## src/rtl/alu_mem_sequencer.sv

```systemverilog
// alu_mem_sequencer: fetches two operands from a single-port memory, runs them
// through an external combinational ALU and writes the result back.
// Sequence: IDLE -> RDA -> RDB -> WAITB -> EXEC -> WR -> IDLE, done in the IDLE
// cycle that follows WR.
// Optional build macro ALU_SEQ_NOP_SKIP_EN: nop codes (12-15) bypass memory and
// ALU entirely and pulse done one cycle after accept with result unchanged.
module alu_mem_sequencer #(
    parameter int ADDR_W = 9
) (
    input  logic              clk,
    input  logic              rst,
    input  logic              cmd_valid,
    output logic              cmd_ready,
    input  logic [3:0]        cmd_op,
    input  logic [ADDR_W-1:0] cmd_addr_a,
    input  logic [ADDR_W-1:0] cmd_addr_b,
    input  logic [ADDR_W-1:0] cmd_addr_z,
    output logic              mem_Enable,
    output logic              mem_WE,
    output logic              mem_RE,
    output logic [ADDR_W-1:0] mem_address,
    output logic [7:0]        mem_data_in,
    input  logic [7:0]        mem_data_out,
    output logic [7:0]        alu_ain,
    output logic [7:0]        alu_bin,
    output logic [3:0]        alu_ctrl,
    input  logic [7:0]        alu_zout,
    input  logic              alu_overflow,
    output logic              done,
    output logic [7:0]        result,
    output logic              result_ovf
);

    typedef enum logic [2:0] {
        IDLE,
        RDA,
        RDB,
        WAITB,
        EXEC,
        WR
    } state_t;

    state_t            state;
    state_t            state_next;

    logic [3:0]        op;
    logic [ADDR_W-1:0] addr_a;
    logic [ADDR_W-1:0] addr_b;
    logic [ADDR_W-1:0] addr_z;
    logic [7:0]        opa;
    logic [7:0]        opb;
    logic              accept;
    logic              skip;

    assign cmd_ready = (state == IDLE) && !rst;
    assign accept    = cmd_valid && cmd_ready;

`ifdef ALU_SEQ_NOP_SKIP_EN
    assign skip = (cmd_op[3:2] == 2'b11);
`else
    assign skip = 1'b0;
`endif

    // ALU operands come straight from the captured registers; only EXEC samples them.
    assign alu_ain     = opa;
    assign alu_bin     = opb;
    assign alu_ctrl    = op;
    assign mem_data_in = result;

    // State register.
    always_ff @(posedge clk) begin
        if (rst) begin
            state <= IDLE;
        end else begin
            state <= state_next;
        end
    end

    // Next-state sequencing and memory control decode.
    always_comb begin
        state_next  = state;
        mem_Enable  = 1'b0;
        mem_WE      = 1'b0;
        mem_RE      = 1'b0;
        mem_address = '0;
        case (state)
            IDLE: begin
                if (accept && !skip) begin
                    state_next = RDA;
                end
            end
            RDA: begin
                mem_Enable  = 1'b1;
                mem_RE      = 1'b1;
                mem_address = addr_a;
                state_next  = RDB;
            end
            RDB: begin
                mem_Enable  = 1'b1;
                mem_RE      = 1'b1;
                mem_address = addr_b;
                state_next  = WAITB;
            end
            WAITB: begin
                state_next = EXEC;
            end
            EXEC: begin
                state_next = WR;
            end
            WR: begin
                mem_Enable  = 1'b1;
                mem_WE      = 1'b1;
                mem_address = addr_z;
                state_next  = IDLE;
            end
            default: begin
                state_next = IDLE;
            end
        endcase
    end

    // Command latch, operand/result capture and the done pulse.
    always_ff @(posedge clk) begin
        if (rst) begin
            op         <= '0;
            addr_a     <= '0;
            addr_b     <= '0;
            addr_z     <= '0;
            opa        <= '0;
            opb        <= '0;
            result     <= '0;
            result_ovf <= 1'b0;
            done       <= 1'b0;
        end else begin
            // WR always returns to IDLE, so flagging WR marks the first IDLE cycle.
            done <= (state == WR) || (accept && skip);
            if (accept) begin
                op     <= cmd_op;
                addr_a <= cmd_addr_a;
                addr_b <= cmd_addr_b;
                addr_z <= cmd_addr_z;
            end
            if (state == RDB) begin
                opa <= mem_data_out;
            end
            if (state == WAITB) begin
                opb <= mem_data_out;
            end
            if (state == EXEC) begin
                result     <= alu_zout;
                result_ovf <= alu_overflow;
            end
        end
    end

endmodule

```

## config.mk

```make
export PLATFORM = ihp-sg13g2
export DESIGN_NAME = alu_mem_sequencer
export DESIGN_NICKNAME = d
export VERILOG_FILES = /design/src/rtl/alu_mem_sequencer.sv
export SDC_FILE = /design/constraint.sdc
export NUM_CORES = 1
export LEC_CHECK = 0
export BUFFER_PORTS_ARGS = -buffer_cell sg13g2_buf_2
export CAP_MARGIN = 30
export CORE_UTILIZATION = 40
export DETAILED_ROUTE_END_ITERATION = 8
export SLEW_MARGIN = 30
export SYNTH_ARGS = -nofsm -noshare
export SYNTH_HDL_FRONTEND = slang
export SYNTH_SLANG_ARGS = --single-unit
```

## constraint.sdc

```tcl
create_clock -name clk -period 1.2 [get_ports clk]
set_input_delay 0.12 -clock clk [delete_from_list [all_inputs] [get_ports clk]]
set_output_delay 0.12 -clock clk [all_outputs]
set_load 0.02 [all_outputs]
```

==> flow_metrics.py, run 1 <==
metrics = {
    "outcome": {
        "outcome": "finished with violations",
        "violations_in_the_final_reports": "fanout limit, setup timing",
    },
    "setup_path": {
        "crit_path_top_delay_cell": "sg13g2_dfrbpq_2",
        "r2r.worst_path.cells": 5,
        "timing.critical_path.required_ps": 1080,
        "timing.critical_path.from_type": "flop",
        "rrSetupSlack_ps": 70,
        "path_max_fanout": 5,
        "worst_r2r_startpoint": "state[1]$_SDFFE_PP0P_",
        "worst_ep_arrival_time_ps": 1160,
        "cp_cell_sequence": "nor2b_2 -> buf_1 -> a22oi_1 -> o21ai_1 -> buf_2",
        "endpoint_of_the_lowest_slack_register_to_register_path": "addr_a[6]$_SDFFE_PP0P_",
        "critPathCaptureType": "output port",
        "buf_inv_on_cp": 2,
        "cp_slowest_stage_delay_ps": 200,
        "path_depth": 5,
        "worst_path_dominant_cell_family": "buffers and inverters",
        "worst-setup-path-type": "flop to output port",
    },
    "worst_hold_path": {
        "worst_hold_path.num_cells": 3,
        "min_to": "state[0]$_SDFFE_PP0P_",
        "hold_class": "input pin to flop",
        "hold_path.startpoint": "cmd_valid",
    },
    "clock_tree": {
        "clk_pin_slew_worst_paths_ps": 30,
        "max-clock-path-buffers": 2,
        "cts_root_buffer": "sg13g2_buf_4",
        "cts_tree": "done",
        "cts_num_sinks": 60,
        "insertion_delay_ps": 330,
        "cts_hold_buf": 0,
        "htree_num_levels": 4,
        "cts_made_buffers": 17,
    },
    "sta": {
        "finalSetupViolCount": 10,
        "slew-limit-headroom_pct": 91.55,
        "endpoints_failing_hold": 0,
        "fin_crit_sh_pct": 106.3,
        "setup_repair_after_global_routing_missed_its_margin": "true",
        "timing.clock.skew_ps": 2.601,
        "achievable-frequency_mhz": 783.7,
        "final_slew_viol_count": 0,
        "fin_worst_hold_slack_ps": 49.60,
        "tightestPinTransition_ps": 211.8,
        "fanout_violations": 1,
        "timing.final.crit_period_ps": 1276,
        "timing.final.ws_setup_ps": -75.95,
        "totalNegativeSetupSlack_ps": -496.1,
    },
    "detailed_routing": {
        "drt_iter0_drc": 91,
        "vias": 2446,
        "vias_per_cell": 4.863,
        "route.final.wire_length_um": 11390,
        "drc": 0,
        "drtPass1Iterations": 4,
        "avgRoutedWirePerCell_um": 22.65,
        "antenna_violating_nets_post_route": 0,
    },
    "placement": {
        "routabilityCongestion": 0.5130,
        "place.detailed.instances": 473,
        "detailedPlacementHpwl_um": 9143,
        "placement.io_buffers": 101,
    },
    "grt": {
        "grt_pass1_vias": 2667,
        "grt.overflow.total": 0,
        "antenna_found_initial": 0,
        "wire_length_of_the_first_global_routing_pass_um": 17410,
        "largest_net_degree_at_the_start_of_global_routing": 17,
        "total_routing_usage_gr_pct": 6.704,
    },
    "finish": {
        "antenna-diode-count": 0,
        "finish.net_count": 552,
        "drive_above_1_share_pct": 29.03,
        "area_added_between_synthesis_and_finish_pct": 36.50,
        "layout.cells.non_filler": 503,
    },
    "yosys": {
        "cell_count_after_synthesis": 300,
        "synth.top_cell.area_share_pct": 52.01,
        "netlist_top_cells_count": "108 x sg13g2_nor2b_1, 60 x sg13g2_dfrbpq_1, 55 x sg13g2_mux2_1",
        "synth_area_um2": 5652,
        "avgSynthCellArea_um2": 18.84,
        "yosys_register_bits": 60,
        "post_synth_main_area_contributors": "sg13g2_dfrbpq_1 52%, sg13g2_mux2_1 18%, sg13g2_nor2b_1 17%, sg13g2_buf_1 3.0%, sg13g2_a22oi_1 1.7%",
        "netlist-cell-type-count": 21,
        "post-synth-top-area-cell": "sg13g2_dfrbpq_1",
        "share_of_synthesized_area_occupied_by_flip_flops_and_latches_pct": 52.01,
        "post-synth-top-count-cell": "sg13g2_nor2b_1",
        "ys_warn_count": 1,
        "synth_ff_type": "sg13g2_dfrbpq_1",
    },
    "floorplanning": {
        "die_w_um": 153.9,
        "standard_cell_row_count": 31,
        "initial_util_pct": 40.68,
        "die_area_um2": 23680,
        "tapcell.inserted": 0,
        "floorplan.die.height_um": 153.9,
        "num_io_pins": 102,
        "core_region_area_um2": 13890,
    },
    "flow_run": {
        "drv.max_cap_violation_count": 0,
    },
    "power_and_ir_drop": {
        "cellPowerDensity_nw_per_um2": 659.1,
        "design_power_total_mw": 5.085,
        "vdd.ir_drop.worst_mv": 19.66,
        "total_leakage_power_nw": 434.0,
    },
}
## layout make-up
type,instances,area [µm²]
timing repair buffer,155,1481
clock buffer,17,391.9
multi-input combinational,206,2435
sequential,60,2945
tie,60,435.5
inverter,1,5.443
fill,780,6178
clock inverter,4,21.77
## layer usage
| layer | wire length, µm | GRT usage [%] |
|---|---|---|
| Metal2 | 6197 | 16.79 |
| Metal4 | 213 | 0 |
| Metal5 | 0 | 0 |
| Metal3 | 4983 | 10.73 |
## per-stage QoR
stage               worst slack, ps  utilization [%]  instance area (µm²)
global placement              160.7            50.79                 7056
CTS                          -80.03            54.90                 7628
global route                 -158.3            55.53                 7715
detailed placement            67.38            50.79                 7056
finish                       -75.95            55.53                 7715
floorplan                     245.5                -                 6080
## logic make-up after synthesis
kind of cell	share of synthesized area, %
other cells	0.1284
buf+inv	5.265
compound gates	3.333
simple gates	21.25
flops	52.01
mux	18.01
## tightest hold or removal path, stage by stage
cell and delay [ps]:
sg13g2_buf_2 60, sg13g2_nor3_1 90, sg13g2_nor4_1 70
## worst max-delay path by stage
stage	startpoint	end	slack, ps
floorplan	state[0]$_SDFFE_PP0P_	addr_a[7]$_SDFFE_PP0P_	250
global placement	state[2]$_SDFFE_PP0P_	addr_a[6]$_SDFFE_PP0P_	160
detailed placement	state[0]$_SDFFE_PP0P_	mem_address[5]	70
CTS	state[0]$_SDFFE_PP0P_	mem_address[5]	-80
global route	state[0]$_SDFFE_PP0P_	mem_address[1]	-160
finish	state[0]$_SDFFE_PP0P_	mem_address[1]	-80
## power breakdown
part / total (mW) / switching [mW] / internal [mW]
Combinational: 0.602 / 0.253 / 0.349
Clock: 1.59 / 0.575 / 1.01
Sequential: 2.90 / 0.0423 / 2.85
## state kept, by name, indices dropped and copies added (netlist names)
register	cells
alu_ctrl	4
alu_bin	8
alu_ain	8
state	3
addr_b	9
addr_z	9
mem_data_in	8
done	1
result_ovf	1
addr_a	9
## layout by cell type, fill, tap and decap left out
| master | count |
|---|---|
| sg13g2_nor4_2 | 2 |
| sg13g2_dfrbpq_1 | 57 |
| sg13g2_nor3_1 | 2 |
| sg13g2_inv_1 | 5 |
| sg13g2_a22oi_1 | 9 |
| sg13g2_o21ai_1 | 9 |
| sg13g2_nor4_1 | 1 |
| sg13g2_a21oi_1 | 1 |
| sg13g2_mux2_1 | 55 |
| sg13g2_or2_1 | 1 |
| sg13g2_nor2b_2 | 2 |
| sg13g2_nor2b_1 | 106 |
| sg13g2_mux2_2 | 1 |
| sg13g2_nor2_2 | 2 |
| sg13g2_nand2_1 | 1 |
| sg13g2_nand3b_1 | 1 |
| sg13g2_buf_8 | 25 |
| sg13g2_buf_1 | 37 |
| sg13g2_nand3_1 | 9 |
| sg13g2_and2_1 | 2 |
| sg13g2_buf_4 | 3 |
| sg13g2_tiehi | 60 |
| sg13g2_buf_2 | 107 |
| sg13g2_dfrbpq_2 | 3 |
| sg13g2_and2_2 | 1 |
| sg13g2_nor2_1 | 1 |
## timing repair
item,CTS,global route
pin swaps,7,9
setup buffers,9,0
resized for setup,20,11
setup endpoints to repair,13,13
Note: power is estimated with default switching activity, not from simulation.
==> run 2: changes to the inputs <==
- RECOVER_POWER: not set -> 50
- SKIP_LAST_GASP: not set -> 1
==> run 2 against run 1 <==
Against the previous run:
- the flow still finishes with violations (fanout limit, setup timing)
- largest cell class unchanged
- non-clock buffer count stayed put
- clock power hardly changed
- first-iteration DRC count is 32% higher
- worst hold slack hardly changed
- sequential power hardly changed
- cell area is 1.1% lower
- clock skew hardly changed
- core utilization is 0.61 points lower
- combinational power is 2% lower
- flip-flop and latch count stayed put
- global-route usage stayed put
- clock-buffer cell count stayed put
==> flow_metrics.py, run 2 (same netlist as run 1, synthesis figures left out) <==
metrics = {
    "setup_path": {
        "worst_r2r_startpoint": "state[0]$_SDFFE_PP0P_",
        "critPathCaptureType": "output port",
        "cp_slowest_stage_delay_ps": 200,
        "crit_path_top_delay_cell": "sg13g2_dfrbpq_2",
        "path_max_fanout": 5,
        "timing.critical_path.from_type": "flop",
        "worstSetupStartpoint": "state[0]$_SDFFE_PP0P_",
        "worst-setup-path-type": "flop to output port",
        "timing.critical_path.required_ps": 1080,
        "buf_inv_on_cp": 2,
        "worst_path_dominant_cell_family": "buffers and inverters",
        "worst_ep_arrival_time_ps": 1160,
        "cp_cell_sequence": "nor2b_2 -> buf_1 -> a22oi_1 -> o21ai_1 -> buf_2",
    },
    "sta": {
        "timing.final.ws_setup_ps": -77.06,
        "fanout_violations": 1,
        "slew-limit-headroom_pct": 91.48,
        "finalSetupViolCount": 10,
        "timing.clock.skew_ps": 2.558,
        "endpoints_failing_hold": 0,
        "final_slew_viol_count": 0,
        "totalNegativeSetupSlack_ps": -504.1,
        "setup_repair_after_global_routing_missed_its_margin": "true",
        "timing.final.crit_period_ps": 1277,
        "tightestPinTransition_ps": 213.6,
        "achievable-frequency_mhz": 783.0,
        "fin_crit_sh_pct": 106.4,
    },
    "detailed_routing": {
        "vias_per_cell": 4.867,
        "antenna_violating_nets_post_route": 0,
        "vias": 2448,
        "drtPass1Iterations": 4,
        "avgRoutedWirePerCell_um": 22.56,
        "drt_iter0_drc": 120,
        "route.final.wire_length_um": 11350,
        "drc": 0,
    },
    "floorplanning": {
        "die_w_um": 153.9,
        "floorplan.die.height_um": 153.9,
        "tapcell.inserted": 0,
        "standard_cell_row_count": 31,
        "initial_util_pct": 40.68,
        "core_region_area_um2": 13890,
        "die_area_um2": 23680,
        "num_io_pins": 102,
    },
    "grt": {
        "total_routing_usage_gr_pct": 6.704,
        "grt_pass1_vias": 2666,
        "wire_length_of_the_first_global_routing_pass_um": 17410,
        "grt.overflow.total": 0,
        "antenna_found_initial": 0,
        "largest_net_degree_at_the_start_of_global_routing": 17,
    },
    "power_and_ir_drop": {
        "net-switching-power_uw": 867.6,
        "p_seq_share_pct": 57.1,
        "combPwrFrac_pct": 11.6,
        "switching_share_pct": 17.11,
        "cellPowerDensity_nw_per_um2": 664.6,
        "clkPwrFrac_pct": 31.3,
        "total_leakage_power_nw": 433.6,
        "vdd.ir_drop.worst_mv": 19.63,
        "intPower_mw": 4.203,
    },
    "clock_tree": {
        "clk_pin_slew_worst_paths_ps": 30,
        "insertion_delay_ps": 330,
        "cts_root_buffer": "sg13g2_buf_4",
        "cts_tree": "done",
        "cts_made_buffers": 17,
        "max-clock-path-buffers": 2,
        "htree_num_levels": 4,
        "cts_num_sinks": 60,
    },
    "worst_hold_path": {
        "hold_class": "input pin to flop",
        "hold_path.startpoint": "alu_zout[2]",
    },
    "placement": {
        "detailedPlacementHpwl_um": 9143,
        "placement.io_buffers": 101,
        "routabilityCongestion": 0.5130,
    },
    "finish": {
        "drive_above_1_share_pct": 21.27,
        "fillCellCount": 798,
        "antenna-diode-count": 0,
        "area_added_between_synthesis_and_finish_pct": 34.99,
        "finish.net_count": 552,
        "postLayoutCoreUtil_pct": 54.92,
        "reg.largest.list": "addr_a: 9 flops, addr_b: 9 flops, addr_z: 9 flops",
        "mostFrequentLayoutCell": "sg13g2_nor2b_1",
        "final_cell_mix": "106 x sg13g2_nor2b_1, 76 x sg13g2_buf_1, 69 x sg13g2_buf_2",
    },
    "flow_run": {
        "drv.max_cap_violation_count": 0,
    },
    "outcome": {
        "violations_in_the_final_reports": "fanout limit, setup timing",
        "outcome": "finished with violations",
    },
}
## run 2: cell count changes in the layout (fill, tap and decap cells not counted)
cell / before / now
sg13g2_buf_8: 25 / 24
sg13g2_buf_1: 37 / 76
sg13g2_buf_2: 107 / 69
## run 2: path summary, 6_finish.rpt
kind / end / slack, ps / depth (start not counted)
max: mem_address[1] / -80 / 5
min: mem_data_in[2]$_SDFFE_PP0P_ / 50 / 3
max reg2reg: addr_a[6]$_SDFFE_PP0P_ / 70 / 5
min reg2reg: alu_bin[2]$_SDFFE_PP0P_ / 380 / 2
## run 2: cell type report
type | count | area, µm² | share of cell area, %
clock buffer | 17 | 391.9 | 5.137
clock inverter | 4 | 21.77 | 0.2854
inverter | 1 | 5.443 | 0.07134
multi-input combinational | 206 | 2435 | 31.91
sequential | 60 | 2945 | 38.60
tie | 60 | 435.5 | 5.707
timing repair buffer | 155 | 1395 | 18.29
## run 2: power groups by stage
stage	clock [mW]	sequential [mW]	combinational, mW
2_1_floorplan	0	2.92	0.359
3_3_place_gp	0	2.92	0.530
3_5_place_dp	0	2.92	0.536
4_1_cts	1.63	2.90	0.578
5_1_grt	1.73	2.91	0.641
6_report	1.59	2.90	0.588
## run 2: through the flow
| step | power [mW] | hold slack [ps] | cell area (µm²) | cells | worst slack (ps) |
|---|---|---|---|---|---|
| floorplan | 3.284 | 276.4 | 6080 | 359 | 245.5 |
| global placement | 3.451 | 366.6 | 7056 | 473 | 160.7 |
| detailed placement | 3.459 | 363.8 | 7056 | 473 | 67.38 |
| CTS | 5.107 | 28.68 | 7628 | 503 | -80.03 |
| global route | 5.271 | 23.00 | 7630 | 503 | -158.3 |
| finish | 5.071 | 49.42 | 7630 | 503 | -77.06 |
## run 2: tightest hold or removal path: stages
cell	delay, ps
sg13g2_buf_2	60
sg13g2_nor2b_1	60
sg13g2_mux2_1	100
## run 2: routing by layer
layer / track usage [%] / vias to the layer above / wire [µm]
Metal1: - / 1381 / -
Metal3: 10.73 / 41 / 4992
Metal4: 0 / 0 / 236
Metal5: 0 / - / 0
Metal2: 16.79 / 1026 / 6119
## run 2: timing repair
action	4_1_cts	5_1_grt
gates cloned	0	0
setup buffers	9	0
endpoints found under the setup margin	13	13
pin swaps	7	9
resized for setup	20	11
hold buffers	0	0
==> run 3: changes to the inputs <==
- CORE_UTILIZATION: 40 -> 48
- PLACE_DENSITY: not set -> 0.79
- clock period: 1.2 -> 1.04 ns (I/O delays scaled with it)
==> run 3 against run 2 <==
Against the previous run:
- total power grew 17%
- sequential share of layout area shrank 1.1 points
- cell area grew 2.9%
- highest routed layer unchanged
- first-iteration DRC count shrank 0.83%
- worst hold slack lost 24 ps
- non-clock buffer count grew 5
- the run still ends with fanout limit, setup timing unresolved
- register-to-register slack lost 120 ps
==> flow_metrics.py, run 3 (same netlist as run 1, synthesis figures left out) <==
metrics = {
    "outcome": {
        "outcome": "finished with violations",
        "violations_in_the_final_reports": "fanout limit, setup timing",
    },
    "setup_path": {
        "rrSetupSlack_ps": -50,
        "endpoint_of_the_lowest_slack_register_to_register_path": "addr_z[5]$_SDFFE_PP0P_",
        "path_max_fanout": 6,
        "critPathCaptureType": "output port",
        "worst_r2r_startpoint": "state[1]$_SDFFE_PP0P_",
        "worstSetupStartpoint": "state[1]$_SDFFE_PP0P_",
        "timing.critical_path.from_type": "flop",
        "worst-setup-path-type": "flop to output port",
        "timing.critical_path.required_ps": 940,
        "crit_end": "mem_address[5]",
        "worst_ep_arrival_time_ps": 1190,
        "r2r.worst_path.cells": 5,
    },
    "power_and_ir_drop": {
        "cellPowerDensity_nw_per_um2": 754.9,
        "net-switching-power_mw": 1.021,
        "intPower_mw": 4.906,
        "total_leakage_power_nw": 281.6,
        "p_seq_share_pct": 56.4,
        "switching_share_pct": 17.22,
        "vdd.ir_drop.worst_mv": 6.614,
        "clkPwrFrac_pct": 30.8,
        "combPwrFrac_pct": 12.8,
    },
    "clock_tree": {
        "cts_tree": "done",
        "cts_num_sinks": 60,
        "clk_pin_slew_worst_paths_ps": 30,
        "insertion_delay_ps": 330,
        "cts_root_buffer": "sg13g2_buf_4",
        "htree_num_levels": 4,
        "cts_made_buffers": 17,
        "cts_hold_buf": 0,
        "max-clock-path-buffers": 2,
    },
    "sta": {
        "finalSetupViolCount": 33,
        "fanout_violations": 1,
        "totalNegativeSetupSlack_ps": -2875,
        "endpoints_failing_hold": 0,
        "timing.clock.skew_ps": 3.008,
        "achievable-frequency_mhz": 774.3,
        "timing.final.crit_period_ps": 1291,
        "setup_repair_after_global_routing_missed_its_margin": "true",
        "slew-limit-headroom_pct": 92.39,
        "fin_crit_sh_pct": 124.2,
        "fin_worst_hold_slack_ps": 25.71,
        "final_slew_viol_count": 0,
        "timing.final.ws_setup_ps": -251.5,
        "tightestPinTransition_ps": 190.9,
    },
    "placement": {
        "placement.io_buffers": 101,
        "routabilityCongestion": 0.5261,
        "detailedPlacementHpwl_um": 9116,
    },
    "worst_hold_path": {
        "hold_class": "input pin to flop",
    },
    "detailed_routing": {
        "avgRoutedWirePerCell_um": 23.30,
        "drt_iter0_drc": 119,
        "vias_per_cell": 5.063,
        "routed-wl-metal3_um": 5029,
        "route.final.wire_length_um": 11840,
        "metal4_length_um": 249,
        "drtPass1Iterations": 4,
        "drt-metal2-wl_um": 6559,
        "drc": 0,
        "antenna_violating_nets_post_route": 0,
        "vias": 2572,
    },
    "floorplanning": {
        "die_w_um": 143.5,
        "standard_cell_row_count": 28,
        "num_io_pins": 102,
        "floorplan.die.height_um": 143.5,
        "initial_util_pct": 49.44,
        "core_region_area_um2": 11430,
        "die_area_um2": 20600,
        "tapcell.inserted": 0,
    },
    "flow_run": {
        "drv.max_cap_violation_count": 0,
    },
    "finish": {
        "area_added_between_synthesis_and_finish_pct": 38.91,
        "antenna-diode-count": 0,
        "mostFrequentLayoutCell": "sg13g2_nor2b_1",
        "final_cell_mix": "105 x sg13g2_nor2b_1, 72 x sg13g2_buf_2, 69 x sg13g2_buf_1",
        "finish.net_count": 557,
        "drive_above_1_share_pct": 23.43,
        "reg.largest.list": "addr_a: 9 flops, addr_b: 9 flops, addr_z: 9 flops",
        "postLayoutCoreUtil_pct": 68.68,
    },
    "grt": {
        "wire_length_of_the_first_global_routing_pass_um": 17680,
        "grt_pass1_vias": 2697,
        "largest_net_degree_at_the_start_of_global_routing": 17,
        "total_routing_usage_gr_pct": 7.905,
        "grt.overflow.total": 0,
        "antenna_found_initial": 0,
    },
}
run 3: changes by cell type in the layout (fill, tap and decap cells not counted), sizes merged:
cell and change:
buf +5
run 3: final cells by class:
cell class | instances | area [µm²]
Fill cell | 547 | 3580
Inverter | 1 | 5.443
Timing Repair Buffer | 160 | 1615
Sequential cell | 60 | 2943
Tie cell | 60 | 435.5
Multi-Input combinational cell | 206 | 2439
Clock inverter | 4 | 21.77
Clock buffer | 17 | 391.9
run 3: power by group through the flow:
stage,combinational [mW],sequential (mW),clock [mW]
floorplan,0.414,3.37,0
global placement,0.628,3.37,0
detailed placement,0.642,3.37,0
CTS,0.731,3.34,1.86
global route,0.812,3.35,1.96
finish,0.758,3.34,1.83
run 3: how the worst min path moves through the flow:
| stage | start | endpoint | slack, ps | cells after the start |
|---|---|---|---|---|
| 2_1_floorplan | cmd_valid | state[0]$_SDFFE_PP0P_ | 260 | 2 |
| 3_3_place_gp | done$_SDFF_PP0_ | done | 350 | 1 |
| 3_5_place_dp | done$_SDFF_PP0_ | done | 350 | 1 |
| 4_1_cts | cmd_valid | state[0]$_SDFFE_PP0P_ | 9 | 3 |
| 5_1_grt | cmd_addr_b[6] | addr_b[6]$_SDFFE_PP0P_ | 9 | 3 |
| 6_report | cmd_valid | state[0]$_SDFFE_PP0P_ | 30 | 3 |
run 3: layer usage:
layer	vias up	share of wire, %	track usage [%]
Metal5	-	0	0
Metal4	0	2.1	0
Metal3	51	42	11.92
Metal1	1400	-	-
Metal2	1121	55	20.71
run 3: worst max-delay path: stages, from the launching register on:
cell,delay [ps]
sg13g2_dfrbpq_2,190
sg13g2_buf_2,80
sg13g2_nor2b_2,70
sg13g2_buf_8,110
sg13g2_buf_16,70
sg13g2_a22oi_1,70
sg13g2_o21ai_1,130
sg13g2_buf_2,130
run 3: timing repair:
item                                    in CTS  in global routing
setup buffers                                9                  5
pin swaps                                   12                  7
resized for setup                           29                 12
hold endpoints to repair                     0                  0
endpoints found under the setup margin      14                 37
run 3: through the flow:
stage	cell area, µm²	cells	setup slack (ps)	power (mW)
after global routing	7851	508	-305.5	6.120
after floorplan	6080	359	85.54	3.789
after global placement	7140	473	44.41	3.995
after detailed placement	7140	473	-14.90	4.011
final	7851	508	-251.5	5.927
after CTS	7815	503	-234.8	5.932
